===== src/rtl/conv_frame_ctrl.sv =====
// Frame sequencer for the convolutional encoder: preamble, DATA_LEN source bits, TAIL_LEN zero flush.
// Registered outputs, first bit one cycle after start; source bits reach enc_bit one cycle after src_rd; no backpressure.
module conv_frame_ctrl #(
    parameter int                  PRE_LEN     = 8,
    parameter logic [PRE_LEN-1:0]  PRE_PATTERN = 8'hA5,
    parameter int                  DATA_LEN    = 16,
    parameter int                  TAIL_LEN    = 2
) (
    input  logic       clk_sig,
    input  logic       rst_n,
    input  logic       start_p,
    input  logic       abort_p,
    input  logic       cont_sig,
    input  logic       src_bit,
    output logic       src_rd,
    output logic       enc_bit,
    output logic       enc_en,
    output logic [1:0] phase,
    output logic       busy,
    output logic       done_p
);
    localparam int MAX_PD = (PRE_LEN > DATA_LEN) ? PRE_LEN : DATA_LEN;
    localparam int MAX_L  = (MAX_PD > TAIL_LEN) ? MAX_PD : TAIL_LEN;
    localparam int CW     = $clog2(MAX_L + 1);

    typedef enum logic [1:0] {
        S_IDLE = 2'd0,
        S_PRE  = 2'd1,
        S_DATA = 2'd2,
        S_TAIL = 2'd3
    } state_t;

    state_t             r_state;
    logic [CW-1:0]      r_cnt;
    logic               r_src_rd;
    logic               r_enc_bit;
    logic               r_enc_en;
    logic [1:0]         r_phase;
    logic               r_busy;
    logic               r_done;

    // r_cnt holds the index of the bit currently on enc_bit, counting down to 0 within a phase
    logic [CW-1:0]      w_pre_idx;
    logic [PRE_LEN-1:0] w_pre_sh;

    assign w_pre_idx = r_cnt - CW'(1);
    assign w_pre_sh  = PRE_PATTERN >> w_pre_idx;

    always_ff @(posedge clk_sig or negedge rst_n) begin
        if (!rst_n) begin
            r_state   <= S_IDLE;
            r_cnt     <= '0;
            r_src_rd  <= 1'b0;
            r_enc_bit <= 1'b0;
            r_enc_en  <= 1'b0;
            r_phase   <= 2'd0;
            r_busy    <= 1'b0;
            r_done    <= 1'b0;
        end else begin
            r_done <= 1'b0;
            if (abort_p) begin
                r_state   <= S_IDLE;
                r_cnt     <= '0;
                r_src_rd  <= 1'b0;
                r_enc_bit <= 1'b0;
                r_enc_en  <= 1'b0;
                r_phase   <= 2'd0;
                r_busy    <= 1'b0;
            end else begin
                case (r_state)
                    S_IDLE: begin
                        if (start_p) begin
                            r_state   <= S_PRE;
                            r_cnt     <= CW'(PRE_LEN - 1);
                            r_enc_bit <= PRE_PATTERN[PRE_LEN-1];
                            r_enc_en  <= 1'b1;
                            r_phase   <= 2'd1;
                            r_busy    <= 1'b1;
                            r_src_rd  <= (PRE_LEN == 1);
                        end
                    end
                    S_PRE: begin
                        if (r_cnt == '0) begin
                            r_state   <= S_DATA;
                            r_cnt     <= CW'(DATA_LEN - 1);
                            r_enc_bit <= src_bit;
                            r_phase   <= 2'd2;
                            r_src_rd  <= (DATA_LEN != 1);
                        end else begin
                            r_cnt     <= w_pre_idx;
                            r_enc_bit <= w_pre_sh[0];
                            r_src_rd  <= (r_cnt == CW'(1));
                        end
                    end
                    S_DATA: begin
                        if (r_cnt == '0) begin
                            r_state   <= S_TAIL;
                            r_cnt     <= CW'(TAIL_LEN - 1);
                            r_enc_bit <= 1'b0;
                            r_phase   <= 2'd3;
                            r_src_rd  <= 1'b0;
                        end else begin
                            r_cnt     <= r_cnt - CW'(1);
                            r_enc_bit <= src_bit;
                            r_src_rd  <= (r_cnt != CW'(1));
                        end
                    end
                    S_TAIL: begin
                        if (r_cnt == '0) begin
                            r_done <= 1'b1;
                            if (cont_sig) begin
                                r_state   <= S_PRE;
                                r_cnt     <= CW'(PRE_LEN - 1);
                                r_enc_bit <= PRE_PATTERN[PRE_LEN-1];
                                r_phase   <= 2'd1;
                                r_src_rd  <= (PRE_LEN == 1);
                            end else begin
                                r_state   <= S_IDLE;
                                r_enc_bit <= 1'b0;
                                r_enc_en  <= 1'b0;
                                r_phase   <= 2'd0;
                                r_busy    <= 1'b0;
                            end
                        end else begin
                            r_cnt <= r_cnt - CW'(1);
                        end
                    end
                    default: r_state <= S_IDLE;
                endcase
            end
        end
    end

    assign src_rd  = r_src_rd;
    assign enc_bit = r_enc_bit;
    assign enc_en  = r_enc_en;
    assign phase   = r_phase;
    assign busy    = r_busy;
    assign done_p  = r_done;

endmodule


===== config.mk =====
export PLATFORM = ihp-sg13g2
export DESIGN_NAME = conv_frame_ctrl
export DESIGN_NICKNAME = d
export VERILOG_FILES = /design/src/rtl/conv_frame_ctrl.sv
export SDC_FILE = /design/constraint.sdc
export NUM_CORES = 1
export LEC_CHECK = 0
export BUFFER_PORTS_ARGS = -buffer_cell sg13g2_buf_4
export CORE_AREA = 18 18 81 84
export CTS_CLUSTER_DIAMETER = 40
export DETAILED_ROUTE_END_ITERATION = 6
export DIE_AREA = 0 0 99 102
export GPL_TIMING_DRIVEN = 0
export SYNTH_ARGS = -nofsm -noshare
export SYNTH_HDL_FRONTEND = slang
export SYNTH_SLANG_ARGS = --single-unit

===== constraint.sdc =====
create_clock -name clk_sig -period 1.45 [get_ports clk_sig]
set_input_delay 0.29 -clock clk_sig [delete_from_list [all_inputs] [get_ports clk_sig]]
set_output_delay 0.29 -clock clk_sig [all_outputs]
set_load 0.005 [all_outputs]

==> metrics.cfg, run 1 <==
[synthesis]
synth_nets = 99
synth-compound-area-share_pct = 17.4
netlist_area_um2 = 1400
synth.yosys.seq_area_share_pct = 38.5
synth_seq_cells = 11
synth_mux_area_share_pct = 0
synth_flop_cell = dfrbpq_1
synth_xor_area_share_pct = 2.07
synth_comb_area_leader = simple AND/OR/NAND/NOR gates
syn_avg_cell_area_um2 = 15.1
yosys.area_share.simple_pct = 30.7
yosysWarnings = 1
synth_cell_type_count = 28
syn_inst = 93

[cts]
clock_latency_ns = 0.18
ctsHtreeMaxLevel = 1
numClockSinks = 11
postCtsHoldBufs = 0
clkSlewWorstSetupHoldPaths_ns = 0.08
post-cts-setup-buffer-count = 0
cts_made_buffers = 3
cts-root-buf = buf_2
cts_tree = built
clockBufferDepth = 2
cts_resized = 0

[sta]
slew_headroom_pct = 87.7
grt_setup_unrepaired = false
setup_tns_ns = 0
worst_pin_slew_ns = 0.307
max_freq_ghz = 0.811
post-route-min-period_ns = 1.23
fin_hold_ws_ns = 0.298
finalCritPeriodShare_pct = 85.1
skew_ns = 0.0164
drv_fanout = 0
hold_viol = 0
setup_viol = 0
maxSlewViolCount = 0

[run_status]
outcome = finished, final reports clean

[floorplanning]
dieWidth_um = 99
fp.dieH_um = 102
initial_utilization_pct = 34.9
n_tap_cell = 0
dieArea_um2 = 10100
ios = 13
core.rowCount = 17
core_um2 = 4010

[power_and_ir_drop]
finalPower_uw = 1400
p_per_area_nw_per_um2 = 849
worst_ir_drop_vdd_mv = 6.05
p_leak_uw = 0.155

[global_routing]
grtUsageTotal_pct = 3.91
grt_overflow = 0
grt_pass1_vias = 740
grt_use_metal4_pct = 0
grt_start_max_net_pins = 9
grt_antenna_before_repair = 0
grtUsagemetal3_pct = 6.47
grt_pass1_wl_um = 4420
grt-busiest-layer = Metal2
use_metal2_pct = 9.45

[setup_path]
critical_path_class = flop to flop
cp-end-kind = flop
worst-path-max-fanout = 8
reg2reg_slack_ns = 0.22
arrival_ns = 1.28
required_ns = 1.49
worstSetupStartpointType = flop

[cells_and_area]
antenna_cells = 0
area_delta_synth_final_pct = 17.9
nets = 122
drive_gt1_share_pct = 20.0

[routing]
drc_errors = 0
wl_per_cell_um = 23.0
ant_nets = 0
via_count = 719
drt-initial-drc-count = 123
drt-vias-per-instance = 6.25
drt_pass1_iterations = 4
routed_wl_um = 2650

[hold_path]
hp-class = primary input to asynchronous set/reset pin

[placement]
numPortBuffers = 12
hpwl_um = 2090
routabilityCongestion = 0.451

[job]
cap_violations = 0

-- flip-flops by register name, summed over array words and instances (netlist names) --
signal,count
src_rd,1
enc_bit,1
done_p,1
phase,2
busy,1
r_cnt,5
-- Yosys cell counts, types with 3 or more instances --
cell type	instances	area, um^2
a21oi_1	9	81.6
a221oi_1	4	58.1
a22oi_1	3	32.5
buf_1	3	21.8
dfrbpq_1	11	539
inv_1	7	38.1
nand2_1	6	43.5
nor2_1	7	50.8
nor2b_1	3	27.2
nor3_1	7	63.5
o21ai_1	5	45.4
or2_1	4	36.3
-- cells by family (layout without fill, tap and decap cells) --
kind of cell,after synthesis,after routing
AO/OA/AOI/OAI,23,23
buffers and inverters,13,35
flip-flops,11,11
AND/OR/NAND/NOR,44,44
XOR/XNOR,2,2
-- critical path: stages (launching register included) --
cell	delay [ns]
dfrbpq_1	0.22
buf_16	0.09
buf_1	0.13
nor3_2	0.13
buf_1	0.20
a21oi_1	0.10
or2_1	0.11
a221oi_1	0.14
-- metal layers --
metal / up-vias / wire length (um)
Metal3: 13 / 1170
Metal5: - / 0
Metal1: 382 / -
Metal2: 324 / 1430
Metal4: 0 / 47
-- final timing paths --
kind / to / cells past startpoint / startpoint
max: enc_bit / 7 / r_cnt[0]
min in group clk_sig: busy / 2 / busy
max in group asynchronous: busy / 2 / rst_n
min: r_cnt[1] / 1 / rst_n
min reg2reg: busy / 2 / busy
max reg2reg: enc_bit / 7 / r_cnt[0]
-- layout make-up --
class / instances / area (um^2)
Timing Repair Buffer: 18 / 218
Clock inverter: 1 / 5.44
Sequential cell: 11 / 539
Buffer: 6 / 122
Fill cell: 256 / 2360
Clock buffer: 3 / 27.2
Inverter: 7 / 38.1
Multi-Input combinational cell: 69 / 702
-- per-stage QoR --
stage	setup slack (ns)	area (um^2)	cells	utilization [%]
final	0.216	1650	115	41.2
after global routing	0.126	1650	115	41.2
after floorplan	0.470	1400	93	-
after global placement	0.308	1570	105	39.3
after CTS	0.229	1650	115	41.2
after detailed placement	0.238	1620	111	40.4
-- cell usage in the layout, fill, tap and decap left out, types with 3 or more instances in the layout --
cell and n:
a21oi_1 9, a221oi_1 4, a22oi_1 3, buf_1 9, buf_2 4, buf_4 12, dfrbpq_1 11, inv_1 8
nand2_1 6, nor2_1 7, nor2b_1 3, nor3_1 7, o21ai_1 5, or2_1 4
-- power breakdown --
part | switching (uW) | total, uW | internal (uW)
Combinational | 335 | 687 | 353
Sequential | 64.2 | 601 | 537
Clock | 69.3 | 113 | 43.6
Power figures use the tool's default switching activity.
==> inputs of run 2 (changes only) <==
--- a/config.mk
+++ b/config.mk
@@ -5,12 +5,13 @@
 export SDC_FILE = /design/constraint.sdc
 export NUM_CORES = 1
 export LEC_CHECK = 0
-export BUFFER_PORTS_ARGS = -buffer_cell sg13g2_buf_4
+export BUFFER_PORTS_ARGS = -buffer_cell sg13g2_buf_2
 export CORE_AREA = 18 18 81 84
 export CTS_CLUSTER_DIAMETER = 40
 export DETAILED_ROUTE_END_ITERATION = 6
 export DIE_AREA = 0 0 99 102
 export GPL_TIMING_DRIVEN = 0
+export PLACE_DENSITY = 0.52
 export SYNTH_ARGS = -nofsm -noshare
 export SYNTH_HDL_FRONTEND = slang
 export SYNTH_SLANG_ARGS = --single-unit
==> run 2 against run 1 <==
Combinational power down 4.1%. Clock power about the same. Global-route usage up 0.32 points. Cell count unchanged. Design area down 4.0%. Sequential share of layout area up 1.3 points. Via count up 2.6%. Sequential power down 0.7%. Utilization down 1.6 points. Critical endpoint unchanged. First-iteration DRC count down 28%. Worst setup slack worse by 0.0074 ns. Routed wire length up 5.1%.
==> metrics.cfg, run 2 (same netlist as run 1, synthesis figures left out) <==
[run_status]
outcome = finished, final reports clean

[cells_and_area]
nets = 122
antenna_cells = 0
n_fill_cell = 255
area_delta_synth_final_pct = 13.2
final_util_pct = 39.5
final_area_um2 = 1590
final_cell_mix = 16 x buf_2, 11 x dfrbpq_1, 9 x buf_1, 9 x a21oi_1, 8 x inv_1
top_register = r_cnt
layout.cells.most_common = buf_2
drive_gt1_share_pct = 20.0
largest_reg_flops = 5

[global_routing]
grt_antenna_before_repair = 0
grt_overflow = 0
grtUsageTotal_pct = 4.23
grt_pass1_vias = 761
grt_pass1_wl_um = 4670
grt_start_max_net_pins = 9

[routing]
metal3WireLength_um = 1280
wl_per_cell_um = 24.2
via_count = 738
drc_errors = 0
drt-vias-per-instance = 6.42
metal4_wirelength_um = 115
drt_pass1_iterations = 4
routed_wl_um = 2780
drt-initial-drc-count = 89
ant_nets = 0
metal2Wirelength_um = 1380

[cts]
numClockSinks = 11
post-cts-setup-buffer-count = 0
postCtsHoldBufs = 0
ctsHtreeMaxLevel = 1
cts_tree = built
cts_resized = 0
clockBufferDepth = 2
cts-root-buf = buf_2
clock_latency_ns = 0.17
cts_made_buffers = 3
clkSlewWorstSetupHoldPaths_ns = 0.07

[setup_path]
arrival_ns = 1.28
required_ns = 1.49
critical_path_class = flop to flop
cp-end-kind = flop
cp_cell_sequence = buf_2 > buf_1 > nor2_1 > a22oi_1 > nand4_1 > a221oi_1
worstSetupStartpointType = flop
slowest_delay_ns = 0.22
crit_buf_inv = 2
reg2reg_slack_ns = 0.21
critical-path-slowest-cell = dfrbpq_1
critPathTopFamily = simple AND/OR/NAND/NOR gates
worst-path-max-fanout = 8

[sta]
max_freq_ghz = 0.806
finalCritPeriodShare_pct = 85.6
hold_viol = 0
maxSlewViolCount = 0
skew_ns = 0.00131
grt_setup_unrepaired = false
slew_headroom_pct = 88.4
fin_hold_ws_ns = 0.306
setup_viol = 0
drv_fanout = 0
setup_tns_ns = 0
worst_pin_slew_ns = 0.290
post-route-min-period_ns = 1.24

[power_and_ir_drop]
seq_power_share_pct = 43.5
internal_power_uw = 906
comb_power_share_pct = 48.0
p_sw_share_pct = 34.0
p_leak_uw = 0.160
finalPower_uw = 1370
power_switching_uw = 467
p_clk_share_pct = 8.4
worst_ir_drop_vdd_mv = 5.02
p_per_area_nw_per_um2 = 866

[floorplanning]
core_um2 = 4010
n_tap_cell = 0
core.rowCount = 17
ios = 13
fp.dieH_um = 102
dieArea_um2 = 10100
initial_utilization_pct = 34.9
dieWidth_um = 99

[placement]
numPortBuffers = 12
place_area_um2 = 1550
hpwl_um = 2120
routabilityCongestion = 0.456

[hold_path]
hp-class = flop to flop

[job]
cap_violations = 0

==> run 2: cell count changes in the layout (fill, tap and decap cells not counted) <==
cell	before	now
buf_4	12	0
buf_2	4	16
==> run 2: worst reg2reg max path, stage by stage (launching register included) <==
cell and delay, ns:
dfrbpq_1 0.22, buf_2 0.09, buf_1 0.17, nor2_1 0.19
a22oi_1 0.13, nand4_1 0.16, a221oi_1 0.15
==> run 2: per-layer routing <==
metal	global-route usage (%)	share of wire, %
Metal5	0	0.18
Metal4	0.0470	4.1
Metal3	6.69	46
Metal2	10.6	50
==> run 2: metrics by stage <==
step                instances  worst slack (ns)
finish                    115             0.209
global route              115            0.0814
CTS                       115             0.223
detailed placement        111             0.249
global placement          105             0.265
floorplan                  93             0.470
==> run 2: layout make-up <==
type	instances	area [um^2]	area share [%]
Buffer	6	122	7.67
Clock buffer	3	27.2	1.72
Clock inverter	1	5.44	0.343
Inverter	7	38.1	2.40
Multi-Input combinational cell	69	702	44.3
Sequential cell	11	539	34.0
Timing Repair Buffer	18	152	9.61
==> run 2: final timing paths <==
check | startpoint | to | cells after the start
setup / recovery | phase[0] | enc_bit | 6
hold / removal | busy | busy | 2
setup reg to reg | phase[0] | enc_bit | 6
hold reg to reg | busy | busy | 2
max in group asynchronous | rst_n | busy | 2
min in group asynchronous | rst_n | phase[0] | 1
==> run 2: power by group through the flow <==
| stage | registers, uW | clock network [uW] | logic, uW |
|---|---|---|---|
| finish | 597 | 116 | 659 |
| CTS | 597 | 118 | 659 |
| floorplan | 598 | 0 | 485 |
| global route | 606 | 136 | 735 |
| detailed placement | 607 | 0 | 656 |
| global placement | 606 | 0 | 641 |
==> inputs of run 3 (changes only) <==
--- a/config.mk
+++ b/config.mk
@@ -12,6 +12,8 @@
 export DIE_AREA = 0 0 99 102
 export GPL_TIMING_DRIVEN = 0
 export PLACE_DENSITY = 0.52
+export RECOVER_POWER = 100
+export SETUP_SLACK_MARGIN = 0.15
 export SYNTH_ARGS = -nofsm -noshare
 export SYNTH_HDL_FRONTEND = slang
 export SYNTH_SLANG_ARGS = --single-unit
==> constraint.sdc (replaced) <==
create_clock -name clk_sig -period 1.45 [get_ports clk_sig]
set_input_delay 0.29 -clock clk_sig [delete_from_list [all_inputs] [get_ports clk_sig]]
set_output_delay 0.29 -clock clk_sig [all_outputs]
set_load 0.05 [all_outputs]
==> run 3 against run 2 <==
Worst setup slack better by 0.011 ns. Design area down 0.69%. Global-route usage unchanged. Highest routed layer is now Metal4. Register-to-register slack about the same. Die area unchanged. Sequential share of layout area up 0.23 points. Worst hold slack better by 0.0012 ns. Largest power group unchanged. Clock skew about the same. Clock power about the same. Sequential power about the same. First-iteration DRC count down 16%. Combinational power up 12%.
==> metrics.cfg, run 3 (same netlist as run 1, synthesis figures left out) <==
[cells_and_area]
drive_gt1_share_pct = 12.0
final_cell_mix = 19 x buf_1, 11 x dfrbpq_1, 9 x a21oi_1
top_register = r_cnt
antenna_cells = 0
layout.cells.non_filler = 117
nets = 124
final_area_um2 = 1570
n_fill_cell = 258
layout.cells.most_common = buf_1
largest_reg_flops = 5
area_delta_synth_final_pct = 12.4

[global_routing]
grt_antenna_before_repair = 0
use_metal2_pct = 10.6
grt_use_metal4_pct = 0.0470
grt_overflow = 0
grtUsageTotal_pct = 4.23
grt_start_max_net_pins = 9
grt_pass1_vias = 761
grtUsagemetal3_pct = 6.69
grt-busiest-layer = Metal2
grt_pass1_wl_um = 4670

[routing]
drt-initial-drc-count = 75
drc_errors = 0
ant_nets = 0
drt-vias-per-instance = 6.39
drt_pass1_iterations = 4
wl_per_cell_um = 23.7
via_count = 748
routed_wl_um = 2770

[setup_path]
crit_buf_inv = 3
cp_cell_sequence = buf_16 > buf_1 > nor3_2 > buf_1 > nand3_1 > xnor2_1 > nor2_1
worstSetupStartpointType = flop
critPathTopFamily = buffers and inverters
r2r_start = r_cnt[0]
slowest_delay_ns = 0.22
worst-path-max-fanout = 8
arrival_ns = 1.29
crit_top_cell = buf_1
critical-path-slowest-cell = dfrbpq_1
reg2reg_slack_ns = 0.22
critical_path_class = flop to flop
rr_endpoint = phase[1]
rr_worst_depth = 7
cp-end-kind = flop
required_ns = 1.51

[sta]
setup_viol = 0
hold_viol = 0
maxSlewViolCount = 0
max_freq_ghz = 0.813
slew_headroom_pct = 88.3
drv_fanout = 0
worst_pin_slew_ns = 0.293
setup_tns_ns = 0
finalCritPeriodShare_pct = 84.8
skew_ns = 0.00126
post-route-min-period_ns = 1.23
grt_setup_unrepaired = true

[hold_path]
hp-class = flop to flop
min-delay-start = busy
holdPathStages = 2
min_to = busy

[cts]
postCtsHoldBufs = 0
cts_tree = built
clock_latency_ns = 0.17
cts-root-buf = buf_2
ctsHtreeMaxLevel = 1
cts_made_buffers = 3
clockBufferDepth = 2
clkSlewWorstSetupHoldPaths_ns = 0.07
numClockSinks = 11

[power_and_ir_drop]
worst_ir_drop_vdd_mv = 5.09
power_switching_uw = 553
internal_power_uw = 895
p_sw_share_pct = 38.2
p_clk_share_pct = 7.9
p_leak_uw = 0.160
comb_power_share_pct = 51.0
p_per_area_nw_per_um2 = 920
seq_power_share_pct = 41.1

[floorplanning]
ios = 13
n_tap_cell = 0
dieArea_um2 = 10100
core_um2 = 4010
core.rowCount = 17
initial_utilization_pct = 34.9
fp.dieH_um = 102
dieWidth_um = 99

[placement]
dp.cells = 111
numPortBuffers = 12
hpwl_um = 2120
place_area_um2 = 1550
routabilityCongestion = 0.456

[run_status]
outcome = finished, final reports clean

[job]
cap_violations = 0

run 3: power by group through the flow:
stage               Sequential, uW  Clock [uW]  Combinational [uW]
floorplan                      682           0                 496
global placement               606           0                 738
detailed placement             607           0                 752
CTS                            597         118                 755
global route                   604         136                 817
finish                         595         114                 739
run 3: cell type report:
class	count	area (um^2)	share of cell area [%]
clock buffer	3	27.2	1.73
multi-input combinational	69	691	43.9
clock inverter	1	5.44	0.346
sequential	11	539	34.2
timing repair buffer	20	152	9.68
buffer	6	122	7.72
inverter	7	38.1	2.42
run 3: worst max path at each step:
stage | from | to | slack (ns) | cells past startpoint
after floorplan | phase[0] | enc_bit | 0.37 | 5
after global placement | cont_sig | r_cnt[1] | 0.27 | 5
after detailed placement | phase[0] | enc_bit | 0.25 | 6
after CTS | phase[0] | enc_bit | 0.22 | 6
after global routing | phase[0] | enc_bit | 0.08 | 6
final | r_cnt[0] | phase[1] | 0.22 | 7
run 3: tightest hold or removal path: stages (launching register included):
cell	delay (ns)
dfrbpq_1	0.20
a21oi_1	0.05
nor2_1	0.03
run 3: metrics by stage:
stage / total power, uW / utilization [%] / setup WS, ns / hold WS [ns]
after floorplan: 1180 / - / 0.368 / 0.318
after global placement: 1340 / 37.6 / 0.265 / 0.290
after detailed placement: 1360 / 38.7 / 0.249 / 0.293
after CTS: 1470 / 39.5 / 0.223 / 0.314
after global routing: 1560 / 39.3 / 0.0824 / 0.325
final: 1450 / 39.3 / 0.220 / 0.307
run 3: what timing repair did:
action,in CTS,in global routing
setup buffers,0,2
endpoints found under the setup margin,0,5
gates resized for setup,0,2
run 3: per-layer routing:
layer | wire length (um) | vias up
Metal1 | - | 384
Metal2 | 1350 | 324
Metal3 | 1230 | 40
Metal4 | 185 | 0
Metal5 | 0 | -
